**src/rtl/bcd_scan_controller.sv**
```systemverilog
// Sequential binary-to-BCD display formatter: one shared double-dabble engine scans four slots.
// Optional macro BCD_SCAN_AUTO_REFRESH_EN makes the controller rescan continuously instead of on start.
module bcd_scan_controller #(
  parameter int SAT_VALUE = 999
) (
  input  logic        clk,
  input  logic        rst,
  input  logic [9:0]  num1,
  input  logic [9:0]  num2,
  input  logic [9:0]  num3,
  input  logic [9:0]  num4,
  input  logic [3:0]  valid,
  input  logic        start,
  output logic [47:0] numbers,
  output logic        busy,
  output logic        done
);

  typedef enum logic [2:0] {IDLE, LOAD, SHIFT, STORE, DONE} state_t;

  localparam logic [9:0] SAT_CLAMP = 10'(SAT_VALUE);

  state_t            state_q, state_d;
  logic [1:0]        slot_q, slot_d;
  logic [3:0][9:0]   snap_num_q, snap_num_d;
  logic [3:0]        snap_valid_q, snap_valid_d;
  logic [9:0]        bin_q, bin_d;
  logic [2:0][3:0]   bcd_q, bcd_d;
  logic [3:0]        cnt_q, cnt_d;
  logic [3:0][11:0]  shadow_q, shadow_d;
  logic [47:0]       numbers_q, numbers_d;

  logic              scan_go;
  logic [2:0][3:0]   bcd_adj;
  logic [21:0]       shift_src;
  logic [9:0]        slot_value;

`ifdef BCD_SCAN_AUTO_REFRESH_EN
  assign scan_go = 1'b1;
`else
  assign scan_go = start;
`endif

  always_comb begin
    for (int i = 0; i < 3; i++) begin
      bcd_adj[i] = (bcd_q[i] >= 4'd5) ? bcd_q[i] + 4'd3 : bcd_q[i];
    end
    shift_src  = {bcd_adj, bin_q};
    slot_value = (snap_num_q[slot_q] > SAT_CLAMP) ? SAT_CLAMP : snap_num_q[slot_q];
  end

  always_comb begin
    state_d      = state_q;
    slot_d       = slot_q;
    snap_num_d   = snap_num_q;
    snap_valid_d = snap_valid_q;
    bin_d        = bin_q;
    bcd_d        = bcd_q;
    cnt_d        = cnt_q;
    shadow_d     = shadow_q;
    numbers_d    = numbers_q;

    case (state_q)
      IDLE: begin
        if (scan_go) begin
          snap_num_d   = {num4, num3, num2, num1};
          snap_valid_d = valid;
          slot_d       = 2'd0;
          state_d      = LOAD;
        end
      end
      LOAD: begin
        if (snap_valid_q[slot_q]) begin
          bin_d   = slot_value;
          bcd_d   = '0;
          cnt_d   = 4'd10;
          state_d = SHIFT;
        end else begin
          shadow_d[slot_q] = 12'hFFF;
        end
      end
      SHIFT: begin
        {bcd_d, bin_d} = {shift_src[20:0], 1'b0};
        cnt_d          = cnt_q - 4'd1;
        if (cnt_q == 4'd1) begin
          state_d = STORE;
        end
      end
      STORE: begin
        shadow_d[slot_q] = bcd_q;
      end
      DONE: begin
        state_d = IDLE;
      end
      default: begin
        state_d = IDLE;
      end
    endcase

    // Both a finished STORE and a blank LOAD close the slot; the last slot publishes the frame whole.
    if ((state_q == STORE) || ((state_q == LOAD) && !snap_valid_q[slot_q])) begin
      if (slot_q == 2'd3) begin
        state_d   = DONE;
        numbers_d = shadow_d;
      end else begin
        slot_d  = slot_q + 2'd1;
        state_d = LOAD;
      end
    end
  end

  always_ff @(posedge clk) begin
    if (rst) begin
      state_q      <= IDLE;
      slot_q       <= 2'd0;
      snap_num_q   <= '0;
      snap_valid_q <= '0;
      bin_q        <= '0;
      bcd_q        <= '0;
      cnt_q        <= '0;
      shadow_q     <= '1;
      numbers_q    <= '1;
    end else begin
      state_q      <= state_d;
      slot_q       <= slot_d;
      snap_num_q   <= snap_num_d;
      snap_valid_q <= snap_valid_d;
      bin_q        <= bin_d;
      bcd_q        <= bcd_d;
      cnt_q        <= cnt_d;
      shadow_q     <= shadow_d;
      numbers_q    <= numbers_d;
    end
  end

  assign numbers = numbers_q;
  assign busy    = (state_q != IDLE);
  assign done    = (state_q == DONE);

endmodule

```
**config.mk**
```make
export PLATFORM = asap7
export DESIGN_NAME = bcd_scan_controller
export DESIGN_NICKNAME = d
export VERILOG_FILES = /design/src/rtl/bcd_scan_controller.sv
export SDC_FILE = /design/constraint.sdc
export NUM_CORES = 1
export LEC_CHECK = 0
export ABC_CLOCK_PERIOD_IN_PS = 300
export CAP_MARGIN = 20
export CELL_PAD_IN_SITES_DETAIL_PLACEMENT = 1
export CELL_PAD_IN_SITES_GLOBAL_PLACEMENT = 1
export CORE_UTILIZATION = 45
export CORNER = BC
export CTS_BUF_LIST = BUFx16f_ASAP7_75t_R
export CTS_CLUSTER_SIZE = 16
export DETAILED_ROUTE_END_ITERATION = 8
export DONT_BUFFER_PORTS = 1
export GPL_ROUTABILITY_DRIVEN = 0
export MAX_ROUTING_LAYER = M5
export PLACE_DENSITY_LB_ADDON = 0.3
export SETUP_SLACK_MARGIN = 15.0
export SYNTH_ARGS = -nofsm -noshare
export SYNTH_HDL_FRONTEND = slang
export SYNTH_SLANG_ARGS = --single-unit
```
**constraint.sdc**
```tcl
# times in ps, capacitances in fF
create_clock -name clk -period 300 [get_ports clk]
set_input_delay 0 -clock clk [delete_from_list [all_inputs] [get_ports clk]]
set_output_delay 0 -clock clk [all_outputs]
set_load 1 [all_outputs]
```
Word level (Yosys, flattened, before mapping)
Index checks and enable logic that the tools add are counted.
{"block": "word_totals", "register_bits": 171, "output_inout_bits": 50, "word_cells": 80}
{"block": "op_classes", "addsub": 5, "n_lt_le_gt_ge": 6, "eq_ne": 11, "muxes": 29, "bitwise": 1, "n_reduce_logical": 11}
{"operator": "$pmux 48 s2", "n": 1}
{"operator": "$bwmux 48", "n": 1}
{"operator": "$mux 48", "n": 1}
{"operator": "$or 48x48->48", "n": 1}
{"operator": "$mux 10", "n": 3}
{"operator": "$demux 12 s2", "n": 1}
{"operator": "$mux 12", "n": 2}
{"operator": "$pmux 12 s2", "n": 1}
{"operator": "$bmux 10 s2", "n": 1}
{"operator": "$pmux 10 s2", "n": 1}
{"operator": "$mux 3", "n": 6}
{"operator": "$ge 4x3->1 const B", "n": 3}
{"operator": "$mux 4", "n": 3}
{"operator": "$pmux 3 s4", "n": 1}
{"operator": "$gt 10x10->1 const B", "n": 1}
{"operator": "$add 4x2->4 const B", "n": 2}
{"operator": "$mux 2", "n": 4}
{"operator": "$pmux 4 s2", "n": 1}
{"operator": "$eq 3x2->1 const B", "n": 2}
{"operator": "$ne 3x3->1 const B", "n": 2}
{"operator": "$reduce_and 2->1", "n": 3}
{"operator": "$eq 4x1->1 const B", "n": 1}
{"operator": "$reduce_and 4->1", "n": 1}
{"operator": "$sub 4x1->4 const B", "n": 1}
{"operator": "other kinds (18)", "n": 19}

Depth between registers and ports, before layout
Gate-level depths: netlist of the first run.
{"block": "depth", "ltp_word": 7, "depth_mapped": 8}

Worst setup path before layout of the first run
OpenSTA, ideal clock, no wires.
{"block": "synth_path", "path_kind": "register to register", "from": "reg slot_q[1]", "to": "reg numbers_q[16] (netlist: numbers[16])", "arrival_ps": 186.7, "t_required_ps": 284.9, "path_slack_ps": 98.2, "path_stages_with_launch": 8, "synth_period_minus_slack_ps": 201.8, "cell_sequence": "DFFHQNx1 INVx2 BUFx3 OR4x1 AO21x2 BUFx6f AOI22x1 AO211x2"}
{"block": "synth_via", "elab_chain_len": 7, "elab_cells_between_ends": 16, "cone_classes": "order compare (2); eq/ne (1); mux (7); bitwise (1); reduce/logical (5)"}
{"element": "from (decl)", "line_no": "24", "rtl": "logic [1:0] slot_q, slot_d;"}
{"element": "from (signal assigned)", "line_no": "125", "rtl": "slot_q <= slot_d;"}
{"element": "$lt 2x3->1 (not written as such) / $ge 2x1->1 (equally long branches)", "line_no": "79, 90"}
{"element": "$logic_and 1x1->1 (not written as such)", "line_no": "79, 90"}
{"element": "$mux 12 (not written as such)", "line_no": "79, 90"}
{"element": "$demux 12 s2", "line_no": "79, 90"}
{"element": "$or 48x48->48 (no source line)"}
{"element": "$mux 48", "line_no": "73", "rtl": "if (snap_valid_q[slot_q]) begin"}
{"element": "$pmux 48 s2", "line_no": "63", "rtl": "case (state_q)"}
{"element": "to (signal assigned)", "line_no": "132", "rtl": "numbers_q <= numbers_d;"}
{"element": "to (decl)", "line_no": "31", "rtl": "logic [47:0] numbers_q, numbers_d;"}
Several ways; a longest one is shown, not always the timed one. The select of a mux whose other input is x is not followed.
A chain may end at the register's enable or synchronous reset.

Final worst setup path of the first run
{"block": "layout_path", "from": "reg state_q[1]", "to": "reg snap_num_q[33] (netlist bit)"}
{"block": "layout_via", "elab_chain_len": 2}
{"element": "from (decl)", "line_no": "23", "rtl": "state_t state_q, state_d;"}
{"element": "from (signal assigned)", "line_no": "124", "rtl": "state_q <= state_d;"}
{"element": "$logic_not 3->1", "line_no": "63"}
{"element": "$reduce_and 2->1 (no source line)"}
{"element": "to (signal assigned)", "line_no": "126", "rtl": "snap_num_q <= snap_num_d;"}
{"element": "to (decl)", "line_no": "25", "rtl": "logic [3:0][9:0] snap_num_q, snap_num_d;"}
Every way passes these cells.

==> summary.md, run 1 <==
| Metric | Value |
|---|---|
| Clk sink count | `159` |
| Failing checks | `negative hold slack` |
| Avg WL per Cell | `2.52 microns` |
| Synth unique cells | `34` |
| Post-synth net total | `891` |
| Slew margin rel. | `0.559` |
| Static leakage power | `88.6 nW` |
| Syn Area/Cell | `0.135 sq um` |
| Top FF cell, synth | `DFFHQNx1` |
| Vias | `8052` |
| Critical path class | `flop to flop` |
| Die height | `17.9 microns` |
| Die Span X | `17.9 microns` |
| Top post-synthesis cells by count | `159 x DFFHQNx1, 93 x INVx1, 67 x OA211x2, 55 x NAND2x1, 53 x OR2x2` |
| Cell chain of the critical path | `AND3x1 > NAND2x2 > BUFx24 > OR2x2 > BUFx2 > OA211x2 > BUFx2` |
| F_max | `3690 MHz` |
| TritonCTS clock tree | `built` |
| Area Growth Syn to Fin | `16.5%` |
| Sequential area share after synthesis | `0.407` |
| Total Wirelength | `2740 microns` |
| Final setup fails | `0` |
| Max incr delay on CP | `61 ps` |
| Delay-heaviest family, CP | `simple AND/OR/NAND/NOR gates` |
| CP bufs+invs | `3` |
| Initial DRC count | `161` |
| Largest net degree at the start of global routing | `90` |
| Share of layout cells above drive strength 1 | `0.469` |
| Port Buffers | `0` |
| Clock latency on the worst-skew pair | `48 ps` |
| Critical Path AT | `312 ps` |
| GRT Util Overall | `0.135` |
| Post-place instance area | `112 sq um` |
| #FFs+latches synth | `159` |
| Drt drc | `0` |
| Clk buf depth | `2` |
| Core footprint | `249 sq um` |
| Design area | `133 sq um` |
| Routed vias/inst | `7.41` |
| Yosys warning total | `1` |
| Most common cell in the netlist | `DFFHQNx1` |
| First-pass GRT wire length | `4280 microns` |
| Synth area leaders | `DFFHQNx1 41%, OA211x2 6.9%, AO211x2 6.8%` |
| Max-cap violations | `0` |
| Clock-pin slew on the worst setup and hold paths | `11 ps` |
| Total CTS buffers | `17` |
| Outcome | `complete, but fails checks` |
| CP max stage cell | `DFFHQNx1` |
| Worst Path Max Fanout | `46` |
| CP Launch Type | `flop` |
| Final nets | `1004` |
| Max VDD drop | `8.59 mV` |
| Rows | `58` |
| WHS | `-1.08 ps` |
| Most frequent CP cell | `BUFx2` |
| Mapped Cells | `844` |
| DRT Pass-1 Iters | `4` |
| Clk root buf | `BUFx16f` |
| Die Area | `321 sq um` |
| GRT overflow | `0` |
| Final setup TNS | `0 ps` |
| Worst Tran Pin Value | `141 ps` |
| Initial Utilization | `0.459` |
| CP required | `341 ps` |
| Synth Cell Area | `114 sq um` |
| Post-synth ARST share | `0` |
| Post-route ant nets | `0` |
| Largest area contributor in the netlist | `DFFHQNx1` |
| Element type at the critical path end | `flop` |
| Tightest Hold Check Type | `primary input to flop` |
| Antenna Cells | `0` |
| H-Tree Depth | `4` |
| Final HPWL DP | `1540 microns` |
| Power Total | `2.22 mW` |
| Tmin final | `271 ps` |
| Max-slew violations | `0` |
| Vias in the first global route | `7911` |
| Unrepaired setup endpoints after global routing | `false` |
| Final period utilization | `0.903` |
| Final Skew | `5.38 ps` |
| Power Dens Cells | `16700 nW/um^2` |
| I/O pin cnt | `97` |
| Endpoints failing hold | `1` |
| Yosys top cell area share | `0.407` |
## cells by family (layout without fill, tap and decap cells)
| group | Yosys count | in the layout | share of synthesized area |
|---|---|---|---|
| AO/OA/AOI/OAI | 266 | 266 | 0.301 |
| XOR/XNOR | 1 | 1 | 0.00141 |
| buffers and inverters | 178 | 304 | 0.101 |
| flip-flops | 159 | 159 | 0.407 |
| AND/OR/NAND/NOR | 240 | 240 | 0.190 |
## placed cells by master (no fill, tap or decap), types with 30 or more instances in the layout
cell type,count
OR3x1,39
OR2x2,53
DFFHQNx1,159
OA211x2,67
OA21x2,51
AND2x2,30
BUFx2,164
INVx1,92
AO211x2,33
NAND2x1,54
## where the power goes
part	switching, mW	total (mW)	internal, mW	leakage (nW)
sequential	0.0256	0.869	0.843	22.6
combinational	0.168	0.325	0.157	58.8
clock	0.450	1.02	0.571	7.24
total	0.644	2.22	1.57	88.6
## cell type report
type,instances,area (sq um)
clock inverter,15,3.56
sequential,159,46.4
tap,116,3.38
multi-input combinational,507,56.2
clock buffer,17,5.45
fill,1626,116
timing repair buffer,177,13.6
inverter,95,4.21
## state kept, by name, summed over array words and instances (netlist names)
signal and cells:
bcd_q 12, snap_valid_q 4, bin_q 10, shadow_q 36, state_q 3, numbers 48, snap_num_q 40, slot_q 2
cnt_q 4
## worst min-delay path: stages
cell,delay (ps)
BUFx2,14
BUFx8,31
AOI21x1,10
## through the flow
step	utilization	setup WS (ps)	instances
2_1_floorplan	-	98.2	844
3_5_place_dp	0.449	40.9	889
6_report	0.534	29.1	1086
5_1_grt	0.534	24.9	1086
4_1_cts	0.534	44.3	1086
3_3_place_gp	0.449	47.2	889
## path summary, 6_finish.rpt
check / from / slack (ps) / cells after the start / endpoint
setup / recovery: state_q[1]$_SDFFE_PP0P_ / 29 / 7 / snap_num_q[33]$_SDFFE_PP0P_
setup reg to reg: state_q[1]$_SDFFE_PP0P_ / 29 / 7 / snap_num_q[33]$_SDFFE_PP0P_
hold reg to reg: bin_q[2]$_SDFFE_PP0P_ / 46 / 2 / bin_q[3]$_SDFFE_PP0P_
hold / removal: rst / -1 / 3 / bcd_q[1]$_SDFFE_PP0P_
## what timing repair did
action | in CTS | in global routing
endpoints found under the hold margin | 135 | 0
endpoints found under the setup margin | 0 | 0
setup buffers | 0 | 0
hold buffers | 165 | 0
## routing by layer
metal	wire length, microns	vias up	GRT usage
M7	0	-	-
M6	0	0	-
M5	64	0	0.0233
M4	186	62	0.0289
M3	1440	345	0.225
M2	1050	4525	0.223
M1	-	3120	-
(Power assumes the default switching activity.)
==> run 2, diff against run 1 <==
ABC_AREA = 1   (was not set)
==> run 2 against run 1 <==
Effect of this change: the run now ends clean; final cell count is 22% higher; synthesized area up 9.1%; synthesized cell count rose by 19%; register-to-register slack better by 5 ps; total power up 9.0%; sequential cell count increased by 12; global-route usage grew 0.92 points; critical endpoint is now numbers[5]$_SDFFE_PP1P_; sequential share of layout area shrank 1.3 points; fmax up 1.9%; sequential power grew 9.4%; first-iteration DRC count decreased by 8.1%.
==> summary.md, run 2 <==
| Metric | Value |
|---|---|
| Avg WL per Cell | `2.36 microns (was 2.52 microns)` |
| Worst Path Max Fanout | `35 (was 46)` |
| Max-slew violations | `0 (unchanged)` |
| Final setup fails | `0 (unchanged)` |
| Max-cap violations | `0 (unchanged)` |
| Simple-Gate Fraction of Synth Area | `0.213 (was 0.190)` |
| Adder-Cell Fraction of Synth Area | `0 (unchanged)` |
| Switching Share | `0.278 (was 0.291)` |
| Die height | `18.6 microns (was 17.9 microns)` |
| Finished Layout Cells | `1322 (was 1086)` |
| P_sw | `0.671 mW (was 0.644 mW)` |
| Die Area | `347 sq um (was 321 sq um)` |
| First-pass GRT wire length | `4830 microns (was 4280 microns)` |
| Clk buf depth | `2 (unchanged)` |
| Slew margin rel. | `0.578 (was 0.559)` |
| Critical path class | `flop to flop (unchanged)` |
| Tmin final | `266 ps (was 271 ps)` |
| Post-place instance area | `124 sq um (was 112 sq um)` |
| Top FF cell, synth | `DFFHQNx1 (unchanged)` |
| F_max | `3760 MHz (was 3690 MHz)` |
| Clk root buf | `BUFx16f (unchanged)` |
| Total Wirelength | `3120 microns (was 2740 microns)` |
| Hold path cells | `5 (was 3)` |
| Static leakage power | `94.8 nW (was 88.6 nW)` |
| Pint | `1.74 mW (was 1.57 mW)` |
| Tightest Hold Check Type | `primary input to flop (unchanged)` |
| Clock latency on the worst-skew pair | `51 ps (was 48 ps)` |
| DRT Pass-1 Iters | `4 (unchanged)` |
| RR Endpoint | `numbers[5]$_SDFFE_PP1P_ (was snap_num_q[33]$_SDFFE_PP0P_)` |
| Multi-input logic area | `62.3 sq um (was 56.2 sq um)` |
| Top post-synthesis cells by count | `171 x DFFHQNx1, 144 x NAND2x1, 134 x INVx1, 102 x OA21x2, 88 x AOI21x1 (was 159 x DFFHQNx1, 93 x INVx1, 67 x OA211x2, 55 x NAND2x1, 53 x OR2x2)` |
| Synth area leaders | `DFFHQNx1 40%, NAND2x1 10%, OA21x2 8.4% (was DFFHQNx1 41%, OA211x2 6.9%, AO211x2 6.8%)` |
| Endpoints failing hold | `0 (was 1)` |
| Post-synth ARST share | `0 (unchanged)` |
| Port Buffers | `0 (unchanged)` |
| Fillcell total | `1952 (was 1626)` |
| Outcome | `finished, final reports clean (was complete, but fails checks)` |
| Largest family of logic cells by synthesized area | `compound AO/OA/AOI/OAI gates (unchanged)` |
| Largest net degree at the start of global routing | `98 (was 90)` |
| Initial Utilization | `0.455 (was 0.459)` |
| Area Growth Syn to Fin | `19.2% (was 16.5%)` |
| DR WL M3 | `1600 microns (was 1440 microns)` |
| Combinational Power Share | `0.169 (was 0.147)` |
| Syn Area/Cell | `0.124 sq um (was 0.135 sq um)` |
| Element type at the critical path end | `flop (unchanged)` |
| DRT M2 WL | `1210 microns (was 1050 microns)` |
| Hold EP | `snap_num_q[33]$_SDFFE_PP0P_ (was bcd_q[1]$_SDFFE_PP0P_)` |
| Total CTS buffers | `17 (unchanged)` |
| Post-synth net total | `1051 (was 891)` |
| Synth unique cells | `33 (was 34)` |
| Power Dens Cells | `16300 nW/um^2 (was 16700 nW/um^2)` |
| Final HPWL DP | `1760 microns (was 1540 microns)` |
| Clock power frac | `0.437 (was 0.461)` |
| FF-to-FF Start | `slot_q[0]$_SDFF_PP0_ (was state_q[1]$_SDFFE_PP0P_)` |
| Clk sink count | `171 (was 159)` |
| Worst Tran Pin Value | `135 ps (was 141 ps)` |
| Yosys warning total | `1 (unchanged)` |
| TritonCTS clock tree | `built (unchanged)` |
| Placed insts | `1076 (was 889)` |
| Core footprint | `273 sq um (was 249 sq um)` |
| H-Tree Depth | `4 (unchanged)` |
| Routed vias/inst | `6.95 (was 7.41)` |
| Max VDD drop | `8.26 mV (was 8.59 mV)` |
| #FFs+latches synth | `171 (was 159)` |
| Antenna Cells | `0 (unchanged)` |
| CP Launch Type | `flop (unchanged)` |
| Drt drc | `0 (unchanged)` |
| Synth Cell Area | `124 sq um (was 114 sq um)` |
| GRT overflow | `0 (unchanged)` |
| Reg power frac | `0.394 (was 0.392)` |
| Final Skew | `7.11 ps (was 5.38 ps)` |
| I/O pin cnt | `97 (unchanged)` |
| Xor and xnor area share after synthesis | `0.00129 (was 0.00141)` |
| Largest area contributor in the netlist | `DFFHQNx1 (unchanged)` |
| Sequential area share after synthesis | `0.401 (was 0.407)` |
| R2r worst-path depth | `9 (was 7)` |
| Most common cell in the netlist | `DFFHQNx1 (unchanged)` |
| Final Util | `0.543 (was 0.534)` |
| Worst R2R Setup Slack | `34 ps (was 29 ps)` |
| Commonest non-fill, non-tap cell in the layout | `BUFx2 (unchanged)` |
| Mapped Cells | `1004 (was 844)` |
| Clock-pin slew on the worst setup and hold paths | `13 ps (was 11 ps)` |
| Yosys top cell area share | `0.401 (was 0.407)` |
| Final setup TNS | `0 ps (unchanged)` |
| Die Span X | `18.6 microns (was 17.9 microns)` |
| Most frequent cells in the layout | `210 x BUFx2, 170 x DFFHQNx1, 144 x NAND2x1 (was 164 x BUFx2, 159 x DFFHQNx1, 92 x INVx1)` |
| GRT Util Overall | `0.144 (was 0.135)` |
| Unrepaired setup endpoints after global routing | `false (unchanged)` |
| Critical Path AT | `298 ps (was 312 ps)` |
| Share of layout cells above drive strength 1 | `0.372 (was 0.469)` |
| Final period utilization | `0.886 (was 0.903)` |
| Vias | `9182 (was 8052)` |
| Design area | `148 sq um (was 133 sq um)` |
| FF+latch area | `49.9 sq um (was 46.4 sq um)` |
| Initial DRC count | `148 (was 161)` |
| Compound-Gate Fraction of Synth Area | `0.286 (was 0.301)` |
| Post-route ant nets | `0 (unchanged)` |
| Min-delay src | `num4[3] (was rst)` |
| M4 routed WL | `224 microns (was 186 microns)` |
| Vias in the first global route | `8985 (was 7911)` |
| CP required | `332 ps (was 341 ps)` |
| Rows | `61 (was 58)` |
| Final nets | `1236 (was 1004)` |
[run 2: changes by cell type after synthesis, sizes merged, moves of 33 or more]
cell,previous run,this run
NAND2,55,147
AOI21,16,88
OA211,67,13
OA21,51,102
NOR2,22,66
INV,95,138
AO211,33,0
[run 2: cell type report]
| type | count | share of cell area |
|---|---|---|
| clock buffers | 20 | 0.0433 |
| inverters | 138 | 0.0414 |
| multi-input cells | 622 | 0.420 |
| repair buffers | 239 | 0.123 |
| well taps | 122 | 0.0240 |
| clock inverters | 10 | 0.0117 |
| flip-flops and latches | 171 | 0.337 |
[run 2: stage by stage]
stage	power [mW]	hold WS, ps	setup slack [ps]
5_1_grt	2.46	1.96	27.0
6_report	2.42	5.11	34.1
4_1_cts	2.40	0.179	15.7
3_3_place_gp	1.27	3.01	24.0
3_5_place_dp	1.27	3.93	19.7
2_1_floorplan	1.26	5.57	79.6
[run 2: repair_timing]
action                                  4_1_cts  5_1_grt
endpoints found under the setup margin        0       41
endpoints found under the hold margin       142        0
setup buffers                                 0        5
hold buffers                                211        0
[run 2: worst max-delay path: stages (launching register included)]
cell and delay, ps:
DFFHQNx2 56, BUFx3 31, NOR2x1 13, OAI21x1 8, NAND2x1 21, AOI21x1 18
NAND2x2 21, BUFx6f 22, AOI21x1 16, OAI21x1 8
[run 2: how the worst max path moves through the flow]
| stage | startpoint | end | slack [ps] | cells past startpoint |
|---|---|---|---|---|
| 6_report | slot_q[0]$_SDFF_PP0_ | numbers[5]$_SDFFE_PP1P_ | 34 | 9 |
| 5_1_grt | slot_q[0]$_SDFF_PP0_ | numbers[5]$_SDFFE_PP1P_ | 27 | 9 |
| 4_1_cts | slot_q[0]$_SDFF_PP0_ | bcd_q[8]$_SDFFE_PP0P_ | 16 | 10 |
| 3_5_place_dp | slot_q[0]$_SDFF_PP0_ | numbers[34]$_SDFFE_PP1P_ | 20 | 10 |
| 3_3_place_gp | slot_q[0]$_SDFF_PP0_ | numbers[44]$_SDFFE_PP1P_ | 24 | 10 |
| 2_1_floorplan | slot_q[1]$_SDFF_PP0_ | numbers[17]$_SDFFE_PP1P_ | 80 | 12 |
[run 2: logic make-up after synthesis]
family | Yosys count
AND/OR/NAND/NOR | 297
AO/OA/AOI/OAI | 324
XOR/XNOR | 1
flip-flops | 171
buffers and inverters | 211
[run 2: power by group through the flow]
| stage | registers [mW] | clock network, mW | logic [mW] |
|---|---|---|---|
| final | 0.951 | 1.06 | 0.409 |
| after detailed placement | 0.975 | 0 | 0.299 |
| after global placement | 0.974 | 0 | 0.297 |
| after global routing | 0.952 | 1.08 | 0.424 |
| after CTS | 0.949 | 1.06 | 0.393 |
| after floorplan | 0.970 | 0 | 0.291 |
[run 2: routing by layer]
metal / vias up / part of all wire / track usage
M1: 3590 / - / -
M2: 5083 / 0.39 / 0.239
M3: 425 / 0.51 / 0.240
M4: 84 / 0.072 / 0.0314
M5: 0 / 0.029 / 0.0252
M6: 0 / 0 / -
M7: - / 0 / -
==> run 3, diff against run 2 <==
RECOVER_POWER = 50   (was not set)
==> run 3 against run 2 <==
Effect of this change: total power shrank 0.14%; sequential cell count unchanged; setup slack lost 7.9 ps; clock skew decreased by 0.11 ps; first-iteration DRC count decreased by 2.7%; clock power hardly changed; critical endpoint is now numbers[37]$_SDFFE_PP1P_; highest routed layer unchanged; fmax is 2.9% lower.
==> summary.md, run 3 (synthesized netlist as in run 2, its figures left out) <==
| Metric | Value |
|---|---|
| Outcome | `finished, final reports clean (unchanged)` |
| Critical Path AT | `308 ps (was 298 ps)` |
| Worst Path Max Fanout | `17 (was 35)` |
| Most frequent cells in the layout | `219 x BUFx2, 171 x DFFHQNx1, 145 x NAND2x1 (was 210 x BUFx2, 170 x DFFHQNx1, 144 x NAND2x1)` |
| Max-cap violations | `0 (unchanged)` |
| Post-place instance area | `124 sq um (unchanged)` |
| F_max | `3650 MHz (was 3760 MHz)` |
| Final nets | `1236 (unchanged)` |
| Tightest Hold Check Type | `primary input to flop (unchanged)` |
| Tmin final | `274 ps (was 266 ps)` |
| Static leakage power | `94.3 nW (was 94.8 nW)` |
| First-pass GRT wire length | `4830 microns (unchanged)` |
| Delay-heaviest family, CP | `compound AO/OA/AOI/OAI gates (was flip-flops)` |
| Min-delay src | `num4[3] (unchanged)` |
| Element type at the critical path end | `flop (unchanged)` |
| Final HPWL DP | `1760 microns (unchanged)` |
| DRT M2 WL | `1210 microns (about the same)` |
| Power Dens Cells | `16300 nW/um^2 (about the same)` |
| M4 routed WL | `219 microns (was 224 microns)` |
| M2 usage | `0.239 (unchanged)` |
| Initial DRC count | `144 (was 148)` |
| Worst Tran Pin Value | `126 ps (was 135 ps)` |
| I/O pin cnt | `97 (unchanged)` |
| GRT overflow | `0 (unchanged)` |
| Fillcell total | `1961 (was 1952)` |
| Avg WL per Cell | `2.35 microns (was 2.36 microns)` |
| Max incr delay on CP | `46 ps (was 56 ps)` |
| GRT busiest layer | `M3 (unchanged)` |
| Drt drc | `0 (unchanged)` |
| Post-route ant nets | `0 (unchanged)` |
| DRT Pass-1 Iters | `4 (unchanged)` |
| CP max stage cell | `DFFHQNx1 (was DFFHQNx2)` |
| FF-to-FF Start | `slot_q[1]$_SDFF_PP0_ (was slot_q[0]$_SDFF_PP0_)` |
| Share of layout cells above drive strength 1 | `0.370 (was 0.372)` |
| Initial Utilization | `0.455 (unchanged)` |
| Routing usage on M3 | `0.240 (unchanged)` |
| Clk root buf | `BUFx16f (unchanged)` |
| Critical path class | `flop to flop (unchanged)` |
| Max VDD drop | `8.25 mV (was 8.26 mV)` |
| DR WL M3 | `1590 microns (was 1600 microns)` |
| Unrepaired setup endpoints after global routing | `false (unchanged)` |
| Cell chain of the critical path | `BUFx2 > NOR2x2 > INVx1 > AO21x1 > AO21x1 > AO21x1 > OAI21x1 > NAND2x1 (was BUFx3 > NOR2x1 > OAI21x1 > NAND2x1 > AOI21x1 > NAND2x2 > BUFx6f > AOI21x1 > OAI21x1)` |
| Core footprint | `273 sq um (unchanged)` |
| Final setup fails | `0 (unchanged)` |
| Die Span X | `18.6 microns (unchanged)` |
| Clk buf depth | `2 (unchanged)` |
| Max-slew violations | `0 (unchanged)` |
| Total CTS buffers | `17 (unchanged)` |
| Grt M4 use | `0.0314 (unchanged)` |
| Vias | `9108 (was 9182)` |
| Final Skew | `7.01 ps (was 7.11 ps)` |
| FF+latch area | `49.9 sq um (about the same)` |
| Design area | `148 sq um (about the same)` |
| Largest net degree at the start of global routing | `98 (unchanged)` |
| Clock-pin slew on the worst setup and hold paths | `13 ps (about the same)` |
| Area Growth Syn to Fin | `19.0% (was 19.2%)` |
| H-Tree Depth | `4 (unchanged)` |
| Die height | `18.6 microns (unchanged)` |
| Rows | `61 (unchanged)` |
| Clk sink count | `171 (unchanged)` |
| Clock latency on the worst-skew pair | `50 ps (was 51 ps)` |
| CP required | `335 ps (was 332 ps)` |
| TritonCTS clock tree | `built (unchanged)` |
| Slew margin rel. | `0.606 (was 0.578)` |
| Vias in the first global route | `8985 (unchanged)` |
| Total Wirelength | `3110 microns (was 3120 microns)` |
| Most frequent CP cell | `AO21x1` |
| CP bufs+invs | `2 (unchanged)` |
| Port Buffers | `0 (unchanged)` |
| Crit path launch | `slot_q[1]$_SDFF_PP0_ (was slot_q[0]$_SDFF_PP0_)` |
| GRT Util Overall | `0.144 (unchanged)` |
| Endpoints failing hold | `0 (unchanged)` |
| Die Area | `347 sq um (unchanged)` |
| Final period utilization | `0.913 (was 0.886)` |
| Final setup TNS | `0 ps (unchanged)` |
| CP Launch Type | `flop (unchanged)` |
| Commonest non-fill, non-tap cell in the layout | `BUFx2 (unchanged)` |
| Antenna Cells | `0 (unchanged)` |
| Multi-input logic area | `62.2 sq um (was 62.3 sq um)` |
| Routed vias/inst | `6.89 (was 6.95)` |
## run 3: power by group
group          total (mW)  switching [mW]  internal (mW)
sequential          0.951          0.0280          0.922
combinational       0.406           0.221          0.185
clock                1.06           0.421          0.634
total                2.41           0.670           1.74
## run 3: per-stage QoR
step	cells	total power, mW	worst slack [ps]	hold WS [ps]	utilization
2_1_floorplan	1004	1.26	79.6	5.57	-
3_3_place_gp	1076	1.27	24.0	3.01	0.455
3_5_place_dp	1076	1.27	19.7	3.93	0.455
4_1_cts	1317	2.40	15.7	0.179	0.541
5_1_grt	1322	2.46	14.1	1.96	0.542
6_report	1322	2.41	26.2	4.98	0.542
## run 3: worst paths after layout
| kind | end | cells after the start | slack, ps |
|---|---|---|---|
| setup / recovery | numbers[37]$_SDFFE_PP1P_ | 8 | 26 |
| hold / removal | snap_num_q[33]$_SDFFE_PP0P_ | 5 | 5 |
| setup reg to reg | numbers[37]$_SDFFE_PP1P_ | 8 | 26 |
| hold reg to reg | bin_q[9]$_SDFFE_PP0P_ | 1 | 38 |
## run 3: layout make-up
| cell class | instances | share of cell area |
|---|---|---|
| flip-flops and latches | 171 | 0.337 |
| multi-input cells | 622 | 0.420 |
| well taps | 122 | 0.0240 |
| inverters | 138 | 0.0415 |
| clock buffers | 20 | 0.0434 |
| clock inverters | 10 | 0.0117 |
| repair buffers | 239 | 0.122 |
## run 3: layer usage
layer | vias to the layer above | share of wire
M6 | 0 | 0
M5 | 0 | 0.029
M1 | 3590 | -
M7 | - | 0
M2 | 5029 | 0.39
M4 | 82 | 0.070
M3 | 407 | 0.51
## run 3: worst reg2reg max path: stages (launching register included)
cell	delay, ps
DFFHQNx1	46
BUFx2	43
NOR2x2	44
INVx1	27
AO21x1	19
AO21x1	36
AO21x1	26
OAI21x1	9
NAND2x1	10
## run 3: timing repair
action,4_1_cts,5_1_grt
hold endpoints to repair,142,0
endpoints found under the setup margin,0,41
hold buffers,211,0
setup buffers,0,5
